`src/rtl/opb_master_arbiter.sv`:
```
// ----------------------------------------------------------------------------
// opb_master_arbiter
//   Two-requester, single-beat OPB master. Requester 0 (host bridge) and
//   requester 1 (internal sequencer) share one decoder port under
//   round-robin arbitration. Each transaction is sequenced as
//   IDLE -> ISSUE -> [WAIT x READ_LAT] -> DONE -> [GAP x TURNAROUND] -> IDLE.
//
// Parameters
//   READ_LAT    cycles from the DEC_RE cycle to valid DEC_DO (1..4)
//   TURNAROUND  strobe-free cycles forced after every ACK (0..7)
//
// Ports
//   OPB_CLK, OPB_RST_N             clock, asynchronous active-low reset
//   Mx_REQ/RNW/ADDR/WDATA          requester x transaction (held until ACK)
//   Mx_ACK                         one-cycle completion pulse
//   Mx_RDATA                       read data, held until next read by x
//   DEC_RE/DEC_WE                  one-cycle decoder strobes
//   DEC_ADDR/DEC_DI                address / write data, held between txns
//   DEC_DO                         registered read data from the decoder
//   GRANT                          one-hot owner from ISSUE through DONE
//   BUSY                           high whenever the FSM is not IDLE
// ----------------------------------------------------------------------------
module opb_master_arbiter #(
    parameter int unsigned READ_LAT   = 1,
    parameter int unsigned TURNAROUND = 1
) (
    input  logic        OPB_CLK,
    input  logic        OPB_RST_N,

    input  logic        M0_REQ,
    input  logic        M0_RNW,
    input  logic [31:0] M0_ADDR,
    input  logic [31:0] M0_WDATA,
    output logic        M0_ACK,
    output logic [31:0] M0_RDATA,

    input  logic        M1_REQ,
    input  logic        M1_RNW,
    input  logic [31:0] M1_ADDR,
    input  logic [31:0] M1_WDATA,
    output logic        M1_ACK,
    output logic [31:0] M1_RDATA,

    output logic        DEC_RE,
    output logic        DEC_WE,
    output logic [31:0] DEC_ADDR,
    output logic [31:0] DEC_DI,
    input  logic [31:0] DEC_DO,

    output logic [1:0]  GRANT,
    output logic        BUSY
);

    // Wide enough for both READ_LAT (max 4) and TURNAROUND (max 7).
    localparam int unsigned CNT_W  = 3;
    localparam int unsigned DATA_W = 32;

    typedef enum logic [2:0] {
        S_IDLE  = 3'd0,
        S_ISSUE = 3'd1,
        S_WAIT  = 3'd2,
        S_DONE  = 3'd3,
        S_GAP   = 3'd4
    } state_t;

    state_t              state_q;
    logic                owner_q;       // 0 = M0, 1 = M1
    logic                rnw_q;
    logic                last_grant_q;  // owner of the most recent grant
    logic [CNT_W-1:0]    cnt_q;         // WAIT latency / GAP length counter
    logic                dec_re_q;
    logic                dec_we_q;
    logic [DATA_W-1:0]   dec_addr_q;
    logic [DATA_W-1:0]   dec_di_q;
    logic                m0_ack_q;
    logic                m1_ack_q;
    logic [DATA_W-1:0]   m0_rdata_q;
    logic [DATA_W-1:0]   m1_rdata_q;
    logic [1:0]          grant_q;
    logic                busy_q;

    // Arbitration decision, only consumed in IDLE.
    logic                grant_vld_c;
    logic                pick_c;
    logic                sel_rnw_c;
    logic [DATA_W-1:0]   sel_addr_c;
    logic [DATA_W-1:0]   sel_wdata_c;

    // Round robin: on contention the requester that did not win last time wins.
    always_comb begin
        grant_vld_c = 1'b0;
        pick_c      = 1'b0;
        if (M0_REQ && M1_REQ) begin
            grant_vld_c = 1'b1;
            pick_c      = ~last_grant_q;
        end else if (M0_REQ) begin
            grant_vld_c = 1'b1;
            pick_c      = 1'b0;
        end else if (M1_REQ) begin
            grant_vld_c = 1'b1;
            pick_c      = 1'b1;
        end
    end

    // Payload mux for the chosen requester.
    always_comb begin
        sel_rnw_c   = M0_RNW;
        sel_addr_c  = M0_ADDR;
        sel_wdata_c = M0_WDATA;
        if (pick_c) begin
            sel_rnw_c   = M1_RNW;
            sel_addr_c  = M1_ADDR;
            sel_wdata_c = M1_WDATA;
        end
    end

    // Transaction sequencer; every output is a flop so strobes never
    // see a combinational path from requester inputs.
    always_ff @(posedge OPB_CLK or negedge OPB_RST_N) begin
        if (!OPB_RST_N) begin
            state_q      <= S_IDLE;
            owner_q      <= 1'b0;
            rnw_q        <= 1'b0;
            last_grant_q <= 1'b1;
            cnt_q        <= '0;
            dec_re_q     <= 1'b0;
            dec_we_q     <= 1'b0;
            dec_addr_q   <= '0;
            dec_di_q     <= '0;
            m0_ack_q     <= 1'b0;
            m1_ack_q     <= 1'b0;
            m0_rdata_q   <= '0;
            m1_rdata_q   <= '0;
            grant_q      <= 2'b00;
            busy_q       <= 1'b0;
        end else begin
            // Strobes and ACKs are single-cycle pulses unless re-armed below.
            dec_re_q <= 1'b0;
            dec_we_q <= 1'b0;
            m0_ack_q <= 1'b0;
            m1_ack_q <= 1'b0;

            unique case (state_q)
                S_IDLE: begin
                    if (grant_vld_c) begin
                        owner_q      <= pick_c;
                        rnw_q        <= sel_rnw_c;
                        last_grant_q <= pick_c;
                        dec_addr_q   <= sel_addr_c;
                        dec_di_q     <= sel_wdata_c;
                        dec_re_q     <= sel_rnw_c;
                        dec_we_q     <= ~sel_rnw_c;
                        grant_q      <= pick_c ? 2'b10 : 2'b01;
                        busy_q       <= 1'b1;
                        state_q      <= S_ISSUE;
                    end
                end

                S_ISSUE: begin
                    if (rnw_q) begin
                        cnt_q   <= CNT_W'(READ_LAT);
                        state_q <= S_WAIT;
                    end else begin
                        m0_ack_q <= ~owner_q;
                        m1_ack_q <= owner_q;
                        state_q  <= S_DONE;
                    end
                end

                // Decoder output is valid in the last WAIT cycle (cnt == 1).
                S_WAIT: begin
                    cnt_q <= cnt_q - CNT_W'(1);
                    if (cnt_q == CNT_W'(1)) begin
                        if (owner_q) begin
                            m1_rdata_q <= DEC_DO;
                        end else begin
                            m0_rdata_q <= DEC_DO;
                        end
                        m0_ack_q <= ~owner_q;
                        m1_ack_q <= owner_q;
                        state_q  <= S_DONE;
                    end
                end

                S_DONE: begin
                    grant_q <= 2'b00;
                    if (TURNAROUND > 0) begin
                        cnt_q   <= CNT_W'(TURNAROUND);
                        state_q <= S_GAP;
                    end else begin
                        busy_q  <= 1'b0;
                        state_q <= S_IDLE;
                    end
                end

                S_GAP: begin
                    cnt_q <= cnt_q - CNT_W'(1);
                    if (cnt_q == CNT_W'(1)) begin
                        busy_q  <= 1'b0;
                        state_q <= S_IDLE;
                    end
                end

                default: begin
                    grant_q <= 2'b00;
                    busy_q  <= 1'b0;
                    state_q <= S_IDLE;
                end
            endcase
        end
    end

    assign DEC_RE   = dec_re_q;
    assign DEC_WE   = dec_we_q;
    assign DEC_ADDR = dec_addr_q;
    assign DEC_DI   = dec_di_q;
    assign M0_ACK   = m0_ack_q;
    assign M1_ACK   = m1_ack_q;
    assign M0_RDATA = m0_rdata_q;
    assign M1_RDATA = m1_rdata_q;
    assign GRANT    = grant_q;
    assign BUSY     = busy_q;

endmodule

```
`config.mk`:
```
export PLATFORM = ihp-sg13g2
export DESIGN_NAME = opb_master_arbiter
export DESIGN_NICKNAME = d
export VERILOG_FILES = /design/src/rtl/opb_master_arbiter.sv
export SDC_FILE = /design/constraint.sdc
export NUM_CORES = 1
export LEC_CHECK = 0
export ABC_AREA = 1
export BUFFER_PORTS_ARGS = -buffer_cell sg13g2_buf_2
export CAP_MARGIN = 25
export CORE_UTILIZATION = 50
export CTS_CLUSTER_SIZE = 6
export DETAILED_ROUTE_END_ITERATION = 7
export GPL_TIMING_DRIVEN = 0
export HOLD_SLACK_MARGIN = 0.03
export PLACE_DENSITY = 0.85
export SLEW_MARGIN = 5
export SYNTH_ARGS = -nofsm -noshare
export SYNTH_HDL_FRONTEND = slang
export SYNTH_SLANG_ARGS = --single-unit
```
`constraint.sdc`:
```
create_clock -name OPB_CLK -period 1.2 [get_ports OPB_CLK]
set_input_delay 0.06 -clock OPB_CLK [delete_from_list [all_inputs] [get_ports OPB_CLK]]
set_output_delay 0.06 -clock OPB_CLK [all_outputs]
set_load 0.02 [all_outputs]
```
## Word level (Yosys, flattened, before mapping)

Cells that the tools add are included.

- Register bits: 144
- Bits of input ports: 166
- Output and inout bits: 135
- Logic and storage cells: 74

- Add/sub/neg operators: 1
- Equal/unequal tests: 9
- Mux-type cells: 31
- Bitwise operators: 5
- Reduce and logical (&&, ||, !) cells: 13

Operators by type and width:

| kind | number |
|---|---|
| two-way mux 32 bit | 2 |
| two-way mux 1 bit | 17 |
| case mux 3 bit (5 select lines) | 1 |
| two-way mux 3 bit | 4 |
| AND reduction 3 bit | 4 |
| case mux 3 bit (3 select lines) | 1 |
| != test 2 bit, second input constant | 4 |
| equality test 3 x 1 -> 1 bit, second input constant | 2 |
| equality test 3 x 2 -> 1 bit, second input constant | 2 |
| AND reduction 2 bit | 3 |
| OR reduction 3 bit | 2 |
| inverter 1 bit | 5 |
| two-way mux 2 bit | 2 |
| case mux 1 bit (2 select lines) | 2 |
| case mux 2 bit (2 select lines) | 1 |
| equality test 3 bit, second input constant | 1 |
| logical NOT 3 bit | 1 |
| case mux 1 bit (3 select lines) | 1 |
| nonzero test 3 bit | 1 |
| subtractor 3 x 1 -> 3 bit, second input constant | 1 |
| OR reduction 2 bit | 1 |
| logical AND 1 bit | 1 |

## Longest topological paths before layout

Gate-level depths: netlist of the first run.

- Depth in word-level cells: 7
- Mapped depth: 9
- Mapped depth without buffers: 8

## Least setup slack after synthesis of the first run

OpenSTA, ideal clock, no wires.

- Path kind: register to register
- From: reg cnt_q[0]
- To: reg m0_rdata_q[10], in the netlist M0_RDATA[10]
- Library setup time: 122 ps
- Arrival time: 813 ps
- Data required time: 1078 ps
- Setup slack: 266 ps
- Stages on the path, launching flop included: 9
- Path buffers: 3
- Period minus slack after synthesis: 934 ps
- Path through: dfrbpq_1 -> buf_8 -> nand3_1 -> nor2_2 -> nand2_2 -> buf_8 -> buf_8 -> nand2_1 -> o21ai_1

- Cells in the longest elaborated chain, start to end: 2

RTL lines:

| what | line | RTL |
|---|---|---|
| from (decl) | 70 | `logic [CNT_W-1:0] cnt_q;` |
| from (signal assigned) | 161 | `cnt_q <= CNT_W'(READ_LAT);` |
| from (signal assigned) | 172 | `cnt_q <= cnt_q - CNT_W'(1);` |
| from (signal assigned) | 188 | `cnt_q <= CNT_W'(TURNAROUND);` |
| equality test 3 x 1 -> 1 bit | 173 | `if (cnt_q == CNT_W'(1)) begin` |
| AND reduction 3 bit (no source line) | -- |  |
| to (signal assigned) | 132 | `m0_rdata_q <= '0;` |
| to (signal assigned) | 177 | `m0_rdata_q <= DEC_DO;` |
| to (decl) | 77 | `logic [DATA_W-1:0] m0_rdata_q;` |

No other way between the ends.
A chain may end at the register's enable or synchronous reset.

## Worst setup path after layout of the first run

- From: reg state_q[2]
- To: reg m1_rdata_q[11], in the netlist M1_RDATA[11]

- Cells in the longest elaborated chain, start to end: 2

RTL lines:

| what | line | RTL |
|---|---|---|
| from (decl) | 66 | `state_t state_q;` |
| from (signal assigned) | 121 | `state_q <= S_IDLE;` |
| from (signal assigned) | 155 | `state_q <= S_ISSUE;` |
| from (signal assigned) | 162 | `state_q <= S_WAIT;` |
| equality test 3 x 2 -> 1 bit | 143 | `unique case (state_q)` |
| AND reduction 3 bit (no source line) | -- |  |
| to (signal assigned) | 133 | `m1_rdata_q <= '0;` |
| to (signal assigned) | 175 | `m1_rdata_q <= DEC_DO;` |
| to (decl) | 78 | `logic [DATA_W-1:0] m1_rdata_q;` |

No other way between the ends.

==> summary.log, run 1 <==
INFO  status         run_status=finished, violations left
INFO  status         violations=max-fanout violations, negative setup slack
INFO  finish         multiInputGateArea=0.00388mm2
INFO  logic_synthesis seq_area_frac_synth=58.4%
INFO  critical_path  reg2reg_to=M1_RDATA[11]
INFO  sta            finalMaxSlewViolations=0
INFO  critical_path  worst_r2r_startpoint=state_q[2]
INFO  logic_synthesis synthSimpleGateAreaFrac=22.1%
INFO  sta            fin_ws=-0.111ns
INFO  finish         antennaDiodeCount=0
INFO  routing        drt.antenna.violating_nets=0
INFO  floorplan      design.portCount=301
INFO  logic_synthesis syn-mean-instance-area=17.6um2
INFO  logic_synthesis synth_xor_xnor_area_share=0.120%
INFO  sta            setup_viol_count_final=83
INFO  logic_synthesis synthMuxAreaShare=0%
INFO  logic_synthesis synthesis.yosys.warnings=1
INFO  min_path       holdCritStartpoint=M0_REQ
INFO  min_path       worst_hold_path_endpoint=state_q[0]
INFO  floorplan      dieHeight=190um
INFO  critical_path  required=1.43ns
INFO  power_and_ir_drop cellLeakagePower=438nW
INFO  logic_synthesis ys.flop_type=sg13g2_dfrbpq_1
INFO  clock_network  clkSinkCount=144
INFO  logic_synthesis main_combinational_cell_family_by_area_after_synthesis=simple AND/OR/NAND/NOR gates
INFO  logic_synthesis postSynthRegisterBits=144
INFO  clock_network  clock-root-buffer=sg13g2_buf_8
INFO  global_route   grt_start_max_net_pins=17
INFO  sta            worst-slew-pin-transition=0.307ns
INFO  critical_path  startpoint_type=flip-flop
INFO  routing        detail_route.wl_per_cell=44.3um
INFO  critical_path  worst_reg2reg_setup_slack=-0.11ns
INFO  min_path       holdPathStages=5
INFO  sta            layout_min_cycle_time=1.31ns
INFO  critical_path  critical_path_class=flip-flop to flip-flop
INFO  global_route   gr-usage-all-layers=18.2%
INFO  routing        remaining_drc_errors=0
INFO  flow_run       drv_cap=0
INFO  finish         synthToLayoutAreaGrowth=78.3%
INFO  place          place.detailed.hpwl=28.0mm
INFO  global_route   grt_pass1_vias=8,316
INFO  clock_network  cts_inserted_buffers=49
INFO  clock_network  htree_num_levels=5
INFO  floorplan      floorplan.initialDensity=51.6%
INFO  min_path       hold_class=primary input to flip-flop
INFO  clock_network  clock_path_buffers=3
INFO  sta            clock_skew=0.0132ns
INFO  routing        detail_route.iter0.violations=1,336
INFO  routing        routed_wl=59.3mm
INFO  clock_network  cts_tree=done
INFO  routing        drtPass1Iterations=5
INFO  finish         seq_area=0.00706mm2
INFO  place          place.port_buffers=300
INFO  logic_synthesis syn_inst=687
INFO  global_route   antenna_violations_before_repair=0
INFO  finish         net_total_in_the_final_layout=1,491
INFO  routing        route.vias.total=9,486
INFO  floorplan      rows=40
INFO  floorplan      core-area=0.0234mm2
INFO  finish         post-route-util=91.9%
INFO  floorplan      tapcell_count=0
INFO  sta            timing.final.crit_share=109%
INFO  critical_path  worst_r2r_path_depth=10
INFO  clock_network  clkLatencyLatePin=0.38ns
INFO  sta            slew_headroom=87.8%
INFO  finish         post_route_cells_drive_above_1_share=37.4%
INFO  floorplan      die_width=190um
INFO  critical_path  critical_path_end_type=flip-flop
INFO  finish         layout.filler_cells=463
INFO  power_and_ir_drop ir_drop=16,000uV
INFO  sta            grt_setup_unrepaired=yes
INFO  logic_synthesis post_synth_num_cell_types=22
INFO  sta            timing.fmax=0.763GHz
INFO  logic_synthesis synth_compound_gate_area_share=8.98%
INFO  logic_synthesis post_synthesis_cell_area=0.0121mm2
INFO  routing        average_via_count_per_standard_cell=7.08
INFO  global_route   grt_pass1_wl=71.4mm
INFO  finish         design_area=0.0215mm2
INFO  logic_synthesis net_count_synth=853
INFO  power_and_ir_drop p_per_area=1270mW/mm2
INFO  critical_path  critPathArrivalTime=1.54ns
INFO  power_and_ir_drop fin_total_pwr=27.4mW
INFO  place          finalWeightedCongestion=0.635
INFO  clock_network  clock_transition_at_the_registers_of_the_reported_paths=0.03ns
INFO  critical_path  worst-path-max-fanout=8
INFO  sta            fanout_violations=1
INFO  floorplan      die-area=0.0363mm2
INFO  global_route   overflow=0
INFO  sta            hold_viol_final=0
INFO  place          placed_cell_area=0.0153mm2
-- stage by stage --
step           instances  TNS (ns)  hold WS [ns]  setup slack, ns
5_1_grt             1339     -7.83         0.146           -0.169
4_1_cts             1314   -0.0269        0.0620          -0.0139
3_3_place_gp         987   -117.24         0.246           -0.858
6_report            1339     -3.76         0.128           -0.111
2_1_floorplan        687         0         0.157            0.266
3_5_place_dp        1060    -43.19         0.253           -0.450
-- how the worst max path moves through the flow --
| stage | to | from | slack, ns | depth (start not counted) |
|---|---|---|---|---|
| 2_1_floorplan | M0_RDATA[10] | cnt_q[0] | 0.27 | 8 |
| 3_3_place_gp | M1_RDATA[5] | OPB_RST_N | -0.86 | 1 |
| 3_5_place_dp | M1_RDATA[17] | cnt_q[2] | -0.45 | 10 |
| 4_1_cts | M0_ACK | cnt_q[0] | -0.01 | 13 |
| 5_1_grt | M1_RDATA[18] | state_q[2] | -0.17 | 10 |
| 6_report | M1_RDATA[11] | state_q[2] | -0.11 | 10 |
-- state kept, by name (all words and copies together), names as in the netlist, 2 cells and up --
signal / flops
M1_RDATA: 32
DEC_DI: 32
DEC_ADDR: 32
GRANT: 2
state_q: 3
M0_RDATA: 32
cnt_q: 3
-- repair_timing --
| item | CTS | global route |
|---|---|---|
| hold buffers | 162 | 0 |
| endpoints found under the hold margin | 131 | 0 |
| gates resized for setup | 66 | 145 |
| setup buffers | 30 | 33 |
| endpoints found under the setup margin | 131 | 129 |
| pin swaps | 10 | 51 |
-- layout make-up --
class	count	share of cell area (%)
multi-input combinational	447	18.0
timing repair buffer	588	34.7
buffer	50	5.96
inverter	45	1.22
clock buffer	49	6.98
sequential	144	32.8
clock inverter	16	0.404
-- logic make-up after synthesis --
| logic type | Yosys count |
|---|---|
| xor gates and xnor gates | 1 |
| DFF | 144 |
| AOI/OAI and AO/OA | 119 |
| and+or+nand+nor | 327 |
| buffers and inverters | 96 |
-- power by group --
part | switching [mW] | internal, mW
clock | 2.11 | 4.00
sequential | 1.19 | 9.67
combinational | 5.73 | 4.75
total | 9.03 | 18.4
-- placed cells by master (no fill, tap or decap), drive strengths merged --
master	count
nor2	35
xor2	1
nand2b	2
nor3	3
dfrbpq	144
buf	525
nor2b	2
or2	1
a21oi	5
o21ai	114
nand2	152
dlygate4sd3	162
nand3	130
and2	2
inv	61
-- synth_stat cells (2+ instances only) --
library cell	number	share of area [%]
sg13g2_a21oi_1	4	0.30
sg13g2_and2_1	2	0.15
sg13g2_buf_1	6	0.36
sg13g2_buf_16	8	3.0
sg13g2_buf_2	15	1.1
sg13g2_buf_4	5	0.60
sg13g2_buf_8	17	3.3
sg13g2_dfrbpq_1	144	58
sg13g2_inv_1	44	2.0
sg13g2_nand2_1	144	8.6
sg13g2_nand2_2	8	0.72
sg13g2_nand2b_1	2	0.15
sg13g2_nand3_1	130	9.8
sg13g2_nor2_1	32	1.9
sg13g2_nor2_2	3	0.27
sg13g2_nor2b_1	2	0.15
sg13g2_nor3_1	3	0.23
sg13g2_o21ai_1	114	8.6
-- worst max-delay path, stage by stage (launching register included) --
cell             delay (ns)
sg13g2_dfrbpq_2        0.19
sg13g2_nor2_2          0.11
sg13g2_nand2_2         0.12
sg13g2_nor2_2          0.09
sg13g2_buf_1           0.11
sg13g2_nand2_2         0.08
sg13g2_buf_8           0.10
sg13g2_buf_16          0.09
sg13g2_buf_16          0.08
sg13g2_buf_16          0.08
sg13g2_o21ai_1         0.13
-- per-layer routing --
layer | up-vias | routed length (um) | share of wire, % | global-route usage (%)
Metal1 | 3691 | - | - | -
Metal2 | 4626 | 27200 | 46 | 47.9
Metal3 | 1138 | 20500 | 35 | 22.8
Metal4 | 31 | 11500 | 19 | 5.80
Metal5 | - | 136 | 0.23 | 0
(Power assumes the default switching activity.)
==> inputs of run 2 (changes only) <==
--- a/config.mk
+++ b/config.mk
@@ -5,15 +5,15 @@
 export SDC_FILE = /design/constraint.sdc
 export NUM_CORES = 1
 export LEC_CHECK = 0
-export ABC_AREA = 1
 export BUFFER_PORTS_ARGS = -buffer_cell sg13g2_buf_2
 export CAP_MARGIN = 25
-export CORE_UTILIZATION = 50
+export CORE_MARGIN = 22
+export CORE_UTILIZATION = 48
 export CTS_CLUSTER_SIZE = 6
 export DETAILED_ROUTE_END_ITERATION = 7
 export GPL_TIMING_DRIVEN = 0
 export HOLD_SLACK_MARGIN = 0.03
-export PLACE_DENSITY = 0.85
+export PLACE_DENSITY = 0.83
 export SLEW_MARGIN = 5
 export SYNTH_ARGS = -nofsm -noshare
 export SYNTH_HDL_FRONTEND = slang
==> run 2 against run 1 <==
  * The flow still finishes with violations (max-fanout violations, negative setup slack)
  * Total power fell by 7.2%
  * Sequential power barely moved
  * Wire length fell by 18%
  * Utilization fell by 6.6 points
  * Setup slack improved by 0.025 ns
  * Count of clock-buffer cells in the layout did not move
  * Critical path depth fell by 3
  * Sequential share of layout area rose by 3.1 points
==> summary.log, run 2 <==
INFO  logic_synthesis synthesis.yosys.warnings=1 [unchanged]
INFO  logic_synthesis seq_area_frac_synth=63.0% [+4.7 points]
INFO  routing        remaining_drc_errors=0 [unchanged]
INFO  critical_path  slowest_stage=sg13g2_and3_2
INFO  clock_network  cts_inserted_buffers=49 [unchanged]
INFO  critical_path  critical_path_class=flip-flop to flip-flop
INFO  floorplan      tapcell_count=0 [unchanged]
INFO  floorplan      die-area=0.0387mm2 [+6.7%]
INFO  critical_path  crit_path_cell_trace=nor3_2 > buf_2 > and3_2 > buf_8 > buf_16 > a22oi_1 > nand2_1
INFO  power_and_ir_drop cellLeakagePower=502nW [+15%]
INFO  clock_network  clock-root-buffer=sg13g2_buf_8
INFO  routing        routed_wl=48.8mm [-18%]
INFO  sta            clock_skew=0.0118ns [-0.00141 ns]
INFO  sta            layout_min_cycle_time=1.29ns [-0.0251 ns]
INFO  sta            grt_setup_unrepaired=yes
INFO  logic_synthesis post-synth-top-count-cell=sg13g2_dfrbpq_1
INFO  routing        metal3_wirelength=20.2mm [-1.1%]
INFO  clock_network  clkLatencyLatePin=0.37ns [about the same]
INFO  logic_synthesis post_synth_num_cell_types=26 [+18%]
INFO  clock_network  cts_tree=done
INFO  finish         net_total_in_the_final_layout=1,228 [-18%]
INFO  sta            fanout_violations=1 [unchanged]
INFO  global_route   antenna_violations_before_repair=1 [+1]
INFO  finish         post_route_cells_drive_above_1_share=39.4% [+2.0 points]
INFO  floorplan      rows=40 [unchanged]
INFO  logic_synthesis syn_inst=479 [-30%]
INFO  global_route   overflow=0 [unchanged]
INFO  critical_path  startpoint_type=flip-flop
INFO  critical_path  slowest_delay=0.24ns [+0.05 ns]
INFO  routing        routed-wl-metal4=6.13mm [-47%]
INFO  floorplan      die_width=197um [+3.3%]
INFO  global_route   grt_pass1_vias=6,890 [-17%]
INFO  global_route   grt_pass1_wl=60.4mm [-15%]
INFO  logic_synthesis post_synthesis_cell_area=0.0112mm2 [-7.4%]
INFO  routing        detail_route.iter0.violations=883 [-34%]
INFO  finish         post-route-util=85.4% [-6.6 points]
INFO  sta            timing.final.crit_share=107% [-2.1 points]
INFO  power_and_ir_drop fin_total_pwr=25.5mW [-7.2%]
INFO  routing        detail_route.wl_per_cell=45.3um [+2.3%]
INFO  global_route   grt_start_max_net_pins=17 [unchanged]
INFO  place          finalWeightedCongestion=0.648 [+2.0%]
INFO  floorplan      design.portCount=301 [unchanged]
INFO  critical_path  cp_num_buf_inv=3 [-2]
INFO  logic_synthesis synth_area_leaders=sg13g2_dfrbpq_1 (63%), sg13g2_mux2_1 (18%), sg13g2_nand2_1 (5.6%)
INFO  routing        average_via_count_per_standard_cell=6.67 [-5.9%]
INFO  place          placed_cell_area=0.0143mm2 [-6.8%]
INFO  critical_path  worst-path-max-fanout=8 [unchanged]
INFO  logic_synthesis synth_commonest_cells=sg13g2_dfrbpq_1 (144), sg13g2_mux2_1 (114), sg13g2_nand2_1 (87)
INFO  sta            worst-slew-pin-transition=0.299ns [-0.00783 ns]
INFO  logic_synthesis synth_top_cell_area_share=63.0% [+4.7 points]
INFO  place          place.port_buffers=300 [unchanged]
INFO  power_and_ir_drop p_per_area=1290mW/mm2 [+1.6%]
INFO  routing        drtPass1Iterations=5 [unchanged]
INFO  power_and_ir_drop ir_drop=16,100uV [+0.56%]
INFO  clock_network  htree_num_levels=5 [unchanged]
INFO  sta            setup_viol_count_final=44 [-47%]
INFO  finish         final_common_cell=sg13g2_buf_2
INFO  finish         layout_common_cells=sg13g2_buf_2 (311), sg13g2_dlygate4sd3_1 (162), sg13g2_dfrbpq_1 (141), sg13g2_mux2_1 (114), sg13g2_nand2_1 (76)
INFO  min_path       hold_class=primary input to flip-flop
INFO  floorplan      dieHeight=197um [+3.3%]
INFO  global_route   gr-usage-all-layers=14.5% [-3.8 points]
INFO  sta            hold_viol_final=0 [unchanged]
INFO  clock_network  clock_transition_at_the_registers_of_the_reported_paths=0.03ns [about the same]
INFO  logic_synthesis syn-mean-instance-area=23.4um2 [+33%]
INFO  finish         design_area=0.0197mm2 [-8.6%]
INFO  flow_run       drv_cap=0 [unchanged]
INFO  sta            slew_headroom=88.1% [+0.31 points]
INFO  critical_path  critical_path_end_type=flip-flop
INFO  sta            fin_ws=-0.0855ns [+0.0251 ns]
INFO  floorplan      floorplan.initialDensity=48.5% [-3.0 points]
INFO  place          place.detailed.hpwl=23.6mm [-16%]
INFO  sta            finalMaxSlewViolations=0 [unchanged]
INFO  sta            timing.fmax=0.778GHz [+2.0%]
INFO  logic_synthesis net_count_synth=645 [-24%]
INFO  logic_synthesis ys.flop_type=sg13g2_dfrbpq_1
INFO  critical_path  required=1.44ns [about the same]
INFO  logic_synthesis postSynthRegisterBits=144 [unchanged]
INFO  logic_synthesis yosys.area.top_type=sg13g2_dfrbpq_1
INFO  routing        route.vias.total=7,183 [-24%]
INFO  routing        drt.antenna.violating_nets=0 [unchanged]
INFO  clock_network  clock_path_buffers=3 [unchanged]
INFO  status         run_status=finished, violations left
INFO  critical_path  cp_top_family=simple AND/OR/NAND/NOR gates
INFO  clock_network  clkSinkCount=144 [unchanged]
INFO  status         violations=max-fanout violations, negative setup slack
INFO  place          pre_cts_slack=-0.397ns [+0.0537 ns]
INFO  routing        wirelength_metal2=22.1mm [-19%]
INFO  floorplan      core-area=0.0231mm2 [-1.5%]
INFO  finish         synthToLayoutAreaGrowth=76.0%
INFO  critical_path  critPathArrivalTime=1.52ns [-0.02 ns]
-- run 2: cell count changes in the layout (fill, tap and decap cells not counted), moves of 25 or more --
| cell | change |
|---|---|
| sg13g2_mux2_1 | +114 |
| sg13g2_inv_1 | -36 |
| sg13g2_buf_1 | -25 |
| sg13g2_nand2_2 | -25 |
| sg13g2_a22oi_1 | +43 |
| sg13g2_nand2_1 | -40 |
| sg13g2_nand3_1 | -126 |
| sg13g2_o21ai_1 | -108 |
-- run 2: worst paths after layout --
kind	slack [ns]	endpoint	from	depth (start not counted)
worst max-delay path	-0.09	DEC_ADDR[5]	state_q[2]	7
worst min register to register	0.30	DEC_ADDR[31]	DEC_ADDR[31]	2
min in group asynchronous	0.24	M0_ACK	OPB_RST_N	3
worst max register to register	-0.09	DEC_ADDR[5]	state_q[2]	7
max in group asynchronous	0.08	DEC_DI[24]	OPB_RST_N	6
worst min-delay path	0.13	DEC_WE	M1_REQ	4
-- run 2: routing by layer --
| metal | part of all wire (%) | global-route usage [%] |
|---|---|---|
| Metal3 | 41 | 21.6 |
| Metal4 | 13 | 2.51 |
| Metal5 | 0.63 | 0.405 |
| Metal2 | 45 | 35.2 |
-- run 2: timing repair --
action | CTS | global route
setup buffers | 9 | 19
setup endpoints to repair | 125 | 121
gates resized for setup | 42 | 80
pin swaps | 7 | 76
hold endpoints to repair | 130 | 0
hold buffers | 162 | 0
-- run 2: metrics by stage --
step,hold WS [ns],setup TNS [ns],std cells
6_report,0.126,-1.52,1077
5_1_grt,0.0935,-5.67,1077
4_1_cts,0.0688,-0.0997,1064
3_5_place_dp,0.256,-26.97,831
3_3_place_gp,0.254,-113.80,779
2_1_floorplan,0.157,0,479
-- run 2: area by class of cell --
class	count	area [um2]
fill	533	3380
multi-input combinational	295	3730
clock inverter	16	87.1
clock buffer	49	1500
sequential	144	7060
buffer	27	610
antenna	1	5.44
timing repair buffer	540	6680
inverter	5	27.2
-- run 2: kinds of logic after synthesis --
kind of cell,Yosys count,synth area share (%)
DFF,144,63.0
and+or+nand+nor,118,8.30
muxes,114,18.5
AOI/OAI and AO/OA,61,5.93
buffers and inverters,40,4.02
xor gates and xnor gates,2,0.259
-- run 2: worst min-delay path, delay by kind of cell --
| family | cells | cell delay, ns |
|---|---|---|
| multiplexers | 1 | 0.16 |
| AND/OR/NAND/NOR | 2 | 0.14 |
| buffers and inverters | 1 | 0.08 |
-- run 2: power by group --
| part | switching [mW] | internal (mW) | total, mW |
|---|---|---|---|
| registers | 1.12 | 9.69 | 10.8 |
| logic | 4.56 | 4.12 | 8.69 |
| clock network | 2.00 | 3.99 | 5.99 |
==> inputs of run 3 (changes only) <==
--- a/config.mk
+++ b/config.mk
@@ -5,7 +5,7 @@
 export SDC_FILE = /design/constraint.sdc
 export NUM_CORES = 1
 export LEC_CHECK = 0
-export BUFFER_PORTS_ARGS = -buffer_cell sg13g2_buf_2
+export BUFFER_PORTS_ARGS = -buffer_cell sg13g2_buf_4
 export CAP_MARGIN = 25
 export CORE_MARGIN = 22
 export CORE_UTILIZATION = 48
==> run 3 against run 2 <==
  * The run still ends with max-fanout violations, negative setup slack unresolved
  * Largest power group unchanged
  * Highest routed layer unchanged
  * Flip-flop and latch count unchanged
  * Clock power increased by 2%
  * Critical endpoint is now DEC_ADDR[28]
  * Count of clock-buffer cells in the layout unchanged
  * Setup slack got worse by 0.076 ns
  * First-iteration DRC count grew 2.4%
==> summary.log, run 3 (same netlist as run 2, synthesis figures left out) <==
INFO  global_route   overflow=0 [unchanged]
INFO  clock_network  cts_tree=done
INFO  critical_path  cp_num_buf_inv=3 [unchanged]
INFO  critical_path  worst-path-max-fanout=8 [unchanged]
INFO  floorplan      die-area=0.0387mm2 [unchanged]
INFO  clock_network  clkSinkCount=144 [unchanged]
INFO  critical_path  slowest_stage=sg13g2_and3_2
INFO  sta            grt_setup_unrepaired=yes
INFO  routing        detail_route.wl_per_cell=51.9um [+14%]
INFO  floorplan      dieHeight=197um [unchanged]
INFO  sta            fin_ws=-0.162ns [-0.0763 ns]
INFO  floorplan      floorplan.initialDensity=48.5% [unchanged]
INFO  clock_network  clkLatencyLatePin=0.38ns [about the same]
INFO  critical_path  cp_top_family=simple AND/OR/NAND/NOR gates
INFO  sta            worst-slew-pin-transition=0.293ns [-0.00557 ns]
INFO  finish         net_total_in_the_final_layout=1,236 [+0.65%]
INFO  place          placed_cell_area=0.0159mm2 [+11%]
INFO  routing        route.vias.total=7,690 [+7.1%]
INFO  global_route   grt_pass1_vias=7,164 [+4.0%]
INFO  sta            setup_viol_count_final=111 [+150%]
INFO  critical_path  crit_path_cell_trace=buf_8 > nor3_2 > and3_2 > buf_8 > buf_16 > a22oi_1 > nand2_1
INFO  min_path       hold_class=primary input to async pin
INFO  routing        average_via_count_per_standard_cell=7.09 [+6.4%]
INFO  global_route   grt_pass1_wl=64.0mm [+6.0%]
INFO  clock_network  clock-root-buffer=sg13g2_buf_8
INFO  sta            finalMaxSlewViolations=0 [unchanged]
INFO  critical_path  startpoint_type=flip-flop
INFO  sta            clock_skew=0.0224ns [+0.0107 ns]
INFO  finish         synthToLayoutAreaGrowth=93.5%
INFO  floorplan      core-area=0.0231mm2 [unchanged]
INFO  finish         antennaDiodeCount=0 [-1]
INFO  sta            layout_min_cycle_time=1.36ns [+0.0763 ns]
INFO  place          place.detailed.hpwl=25.7mm [+8.8%]
INFO  sta            fanout_violations=1 [unchanged]
INFO  clock_network  cts_inserted_buffers=49 [unchanged]
INFO  floorplan      die_width=197um [unchanged]
INFO  power_and_ir_drop cellLeakagePower=445nW [-11%]
INFO  finish         final_common_cell=sg13g2_buf_4
INFO  flow_run       drv_cap=0 [unchanged]
INFO  routing        routed_wl=56.2mm [+15%]
INFO  floorplan      rows=40 [unchanged]
INFO  routing        drt.antenna.violating_nets=0 [unchanged]
INFO  routing        remaining_drc_errors=0 [unchanged]
INFO  global_route   grt_start_max_net_pins=17 [unchanged]
INFO  sta            timing.fmax=0.734GHz [-5.6%]
INFO  finish         layout_common_cells=sg13g2_buf_4 (307), sg13g2_dlygate4sd3_1 (163), sg13g2_dfrbpq_1 (143), sg13g2_mux2_1 (113), sg13g2_nand2_1 (72)
INFO  power_and_ir_drop ir_drop=19,900uV [+23%]
INFO  finish         post_route_cells_drive_above_1_share=40.4% [+1.0 points]
INFO  critical_path  critical_path_end_type=flip-flop
INFO  routing        drtPass1Iterations=5 [unchanged]
INFO  critical_path  critical-path-top-cell-by-count=sg13g2_buf_8
INFO  clock_network  clock_path_buffers=3 [unchanged]
INFO  place          placed_cells=831 [unchanged]
INFO  finish         layout.filler_cells=333 [-38%]
INFO  global_route   antenna_violations_before_repair=0 [-1]
INFO  critical_path  critical_path_class=flip-flop to flip-flop
INFO  sta            timing.final.crit_share=113% [+6.4 points]
INFO  place          pre_cts_slack=-0.382ns [+0.0149 ns]
INFO  critical_path  slowest_delay=0.31ns [+0.07 ns]
INFO  global_route   gr-usage-all-layers=15.4% [+0.93 points]
INFO  sta            slew_headroom=88.3% [+0.22 points]
INFO  place          place.port_buffers=300 [unchanged]
INFO  critical_path  critPathArrivalTime=1.59ns [+0.07 ns]
INFO  floorplan      design.portCount=301 [unchanged]
INFO  place          finalWeightedCongestion=0.657 [+1.5%]
INFO  status         run_status=finished, violations left
INFO  finish         design_area=0.0217mm2 [+10%]
INFO  sta            hold_viol_final=0 [unchanged]
INFO  clock_network  clock_transition_at_the_registers_of_the_reported_paths=0.03ns [about the same]
INFO  clock_network  htree_num_levels=5 [unchanged]
INFO  floorplan      tapcell_count=0 [unchanged]
INFO  critical_path  required=1.43ns [about the same]
INFO  power_and_ir_drop p_per_area=1280mW/mm2 [-1.4%]
INFO  finish         layout.cells.non_filler=1,084 [+0.65%]
INFO  critical_path  worst_reg2reg_setup_slack=-0.16ns [-0.08 ns]
INFO  status         violations=max-fanout violations, negative setup slack
INFO  routing        detail_route.iter0.violations=904 [+2.4%]
==> run 3: cell types whose count changed in the layout (fill, tap and decap cells not counted), moves of 2 or more <==
| cell | delta |
|---|---|
| sg13g2_buf_1 | -3 |
| sg13g2_buf_16 | +5 |
| sg13g2_buf_2 | -302 |
| sg13g2_buf_4 | +305 |
| sg13g2_buf_8 | +2 |
| sg13g2_dfrbpq_1 | +2 |
| sg13g2_dfrbpq_2 | -2 |
| sg13g2_nand2_1 | -4 |
| sg13g2_nand2_2 | +4 |
==> run 3: path summary, 6_finish.rpt <==
| kind | end | cells past startpoint | startpoint |
|---|---|---|---|
| hold / removal | M1_RDATA[23] | 2 | OPB_RST_N |
| setup reg to reg | DEC_ADDR[28] | 7 | state_q[0] |
| min in group OPB_CLK | DEC_DI[2] | 4 | M1_REQ |
| setup / recovery | DEC_ADDR[28] | 7 | state_q[0] |
| hold reg to reg | DEC_ADDR[20] | 2 | DEC_ADDR[20] |
| max in group asynchronous | DEC_DI[5] | 5 | OPB_RST_N |
==> run 3: through the flow <==
| stage | TNS (ns) | power, mW | hold WS (ns) | utilization (%) |
|---|---|---|---|---|
| 5_1_grt | -12.53 | 28.2 | 0.0528 | 93.9 |
| 4_1_cts | -0.0262 | 24.6 | 0.0341 | 88.7 |
| 6_report | -8.62 | 27.6 | 0.0657 | 93.9 |
| 3_3_place_gp | -2.56 | 17.8 | 0.258 | 67.4 |
| 2_1_floorplan | 0 | 14.1 | 0.157 | - |
| 3_5_place_dp | -24.90 | 18.2 | 0.259 | 69.0 |
==> run 3: power breakdown <==
part | switching, mW | internal, mW
clock | 2.10 | 4.00
combinational | 5.08 | 5.45
sequential | 1.34 | 9.68
total | 8.52 | 19.1
==> run 3: metal layers <==
layer	global-route usage, %	part of all wire (%)	up-vias	routed length [um]
Metal1	-	-	2993	-
Metal2	38.6	47	3914	26500
Metal3	23.1	41	749	22900
Metal4	1.54	12	34	6590
Metal5	0.225	0.50	-	280
==> run 3: worst register-to-register path, stage by stage, from the launching register on <==
cell and delay [ns]:
sg13g2_dfrbpq_1 0.18, sg13g2_buf_8 0.09, sg13g2_nor3_2 0.19, sg13g2_and3_2 0.31, sg13g2_buf_8 0.13, sg13g2_buf_16 0.07
sg13g2_a22oi_1 0.15, sg13g2_nand2_1 0.09
==> run 3: cell type report <==
cell class              instances  area (um2)  area share [%]
plain buffers                  30         737            3.40
clock buffers                  49        1500            6.94
clock inverters                16        87.1           0.402
inverters                       5        27.2           0.126
multi-input cells             295        3750            17.3
flip-flops and latches        144        7060            32.6
repair buffers                545        8500            39.2
==> run 3: timing repair <==
action                                  CTS  global route
pin swaps                                 8            71
gates resized for setup                  42           109
gates cloned                              0             0
hold buffers                            162             1
setup buffers                             9            23
endpoints found under the setup margin  123           117
endpoints found under the hold margin   130             2
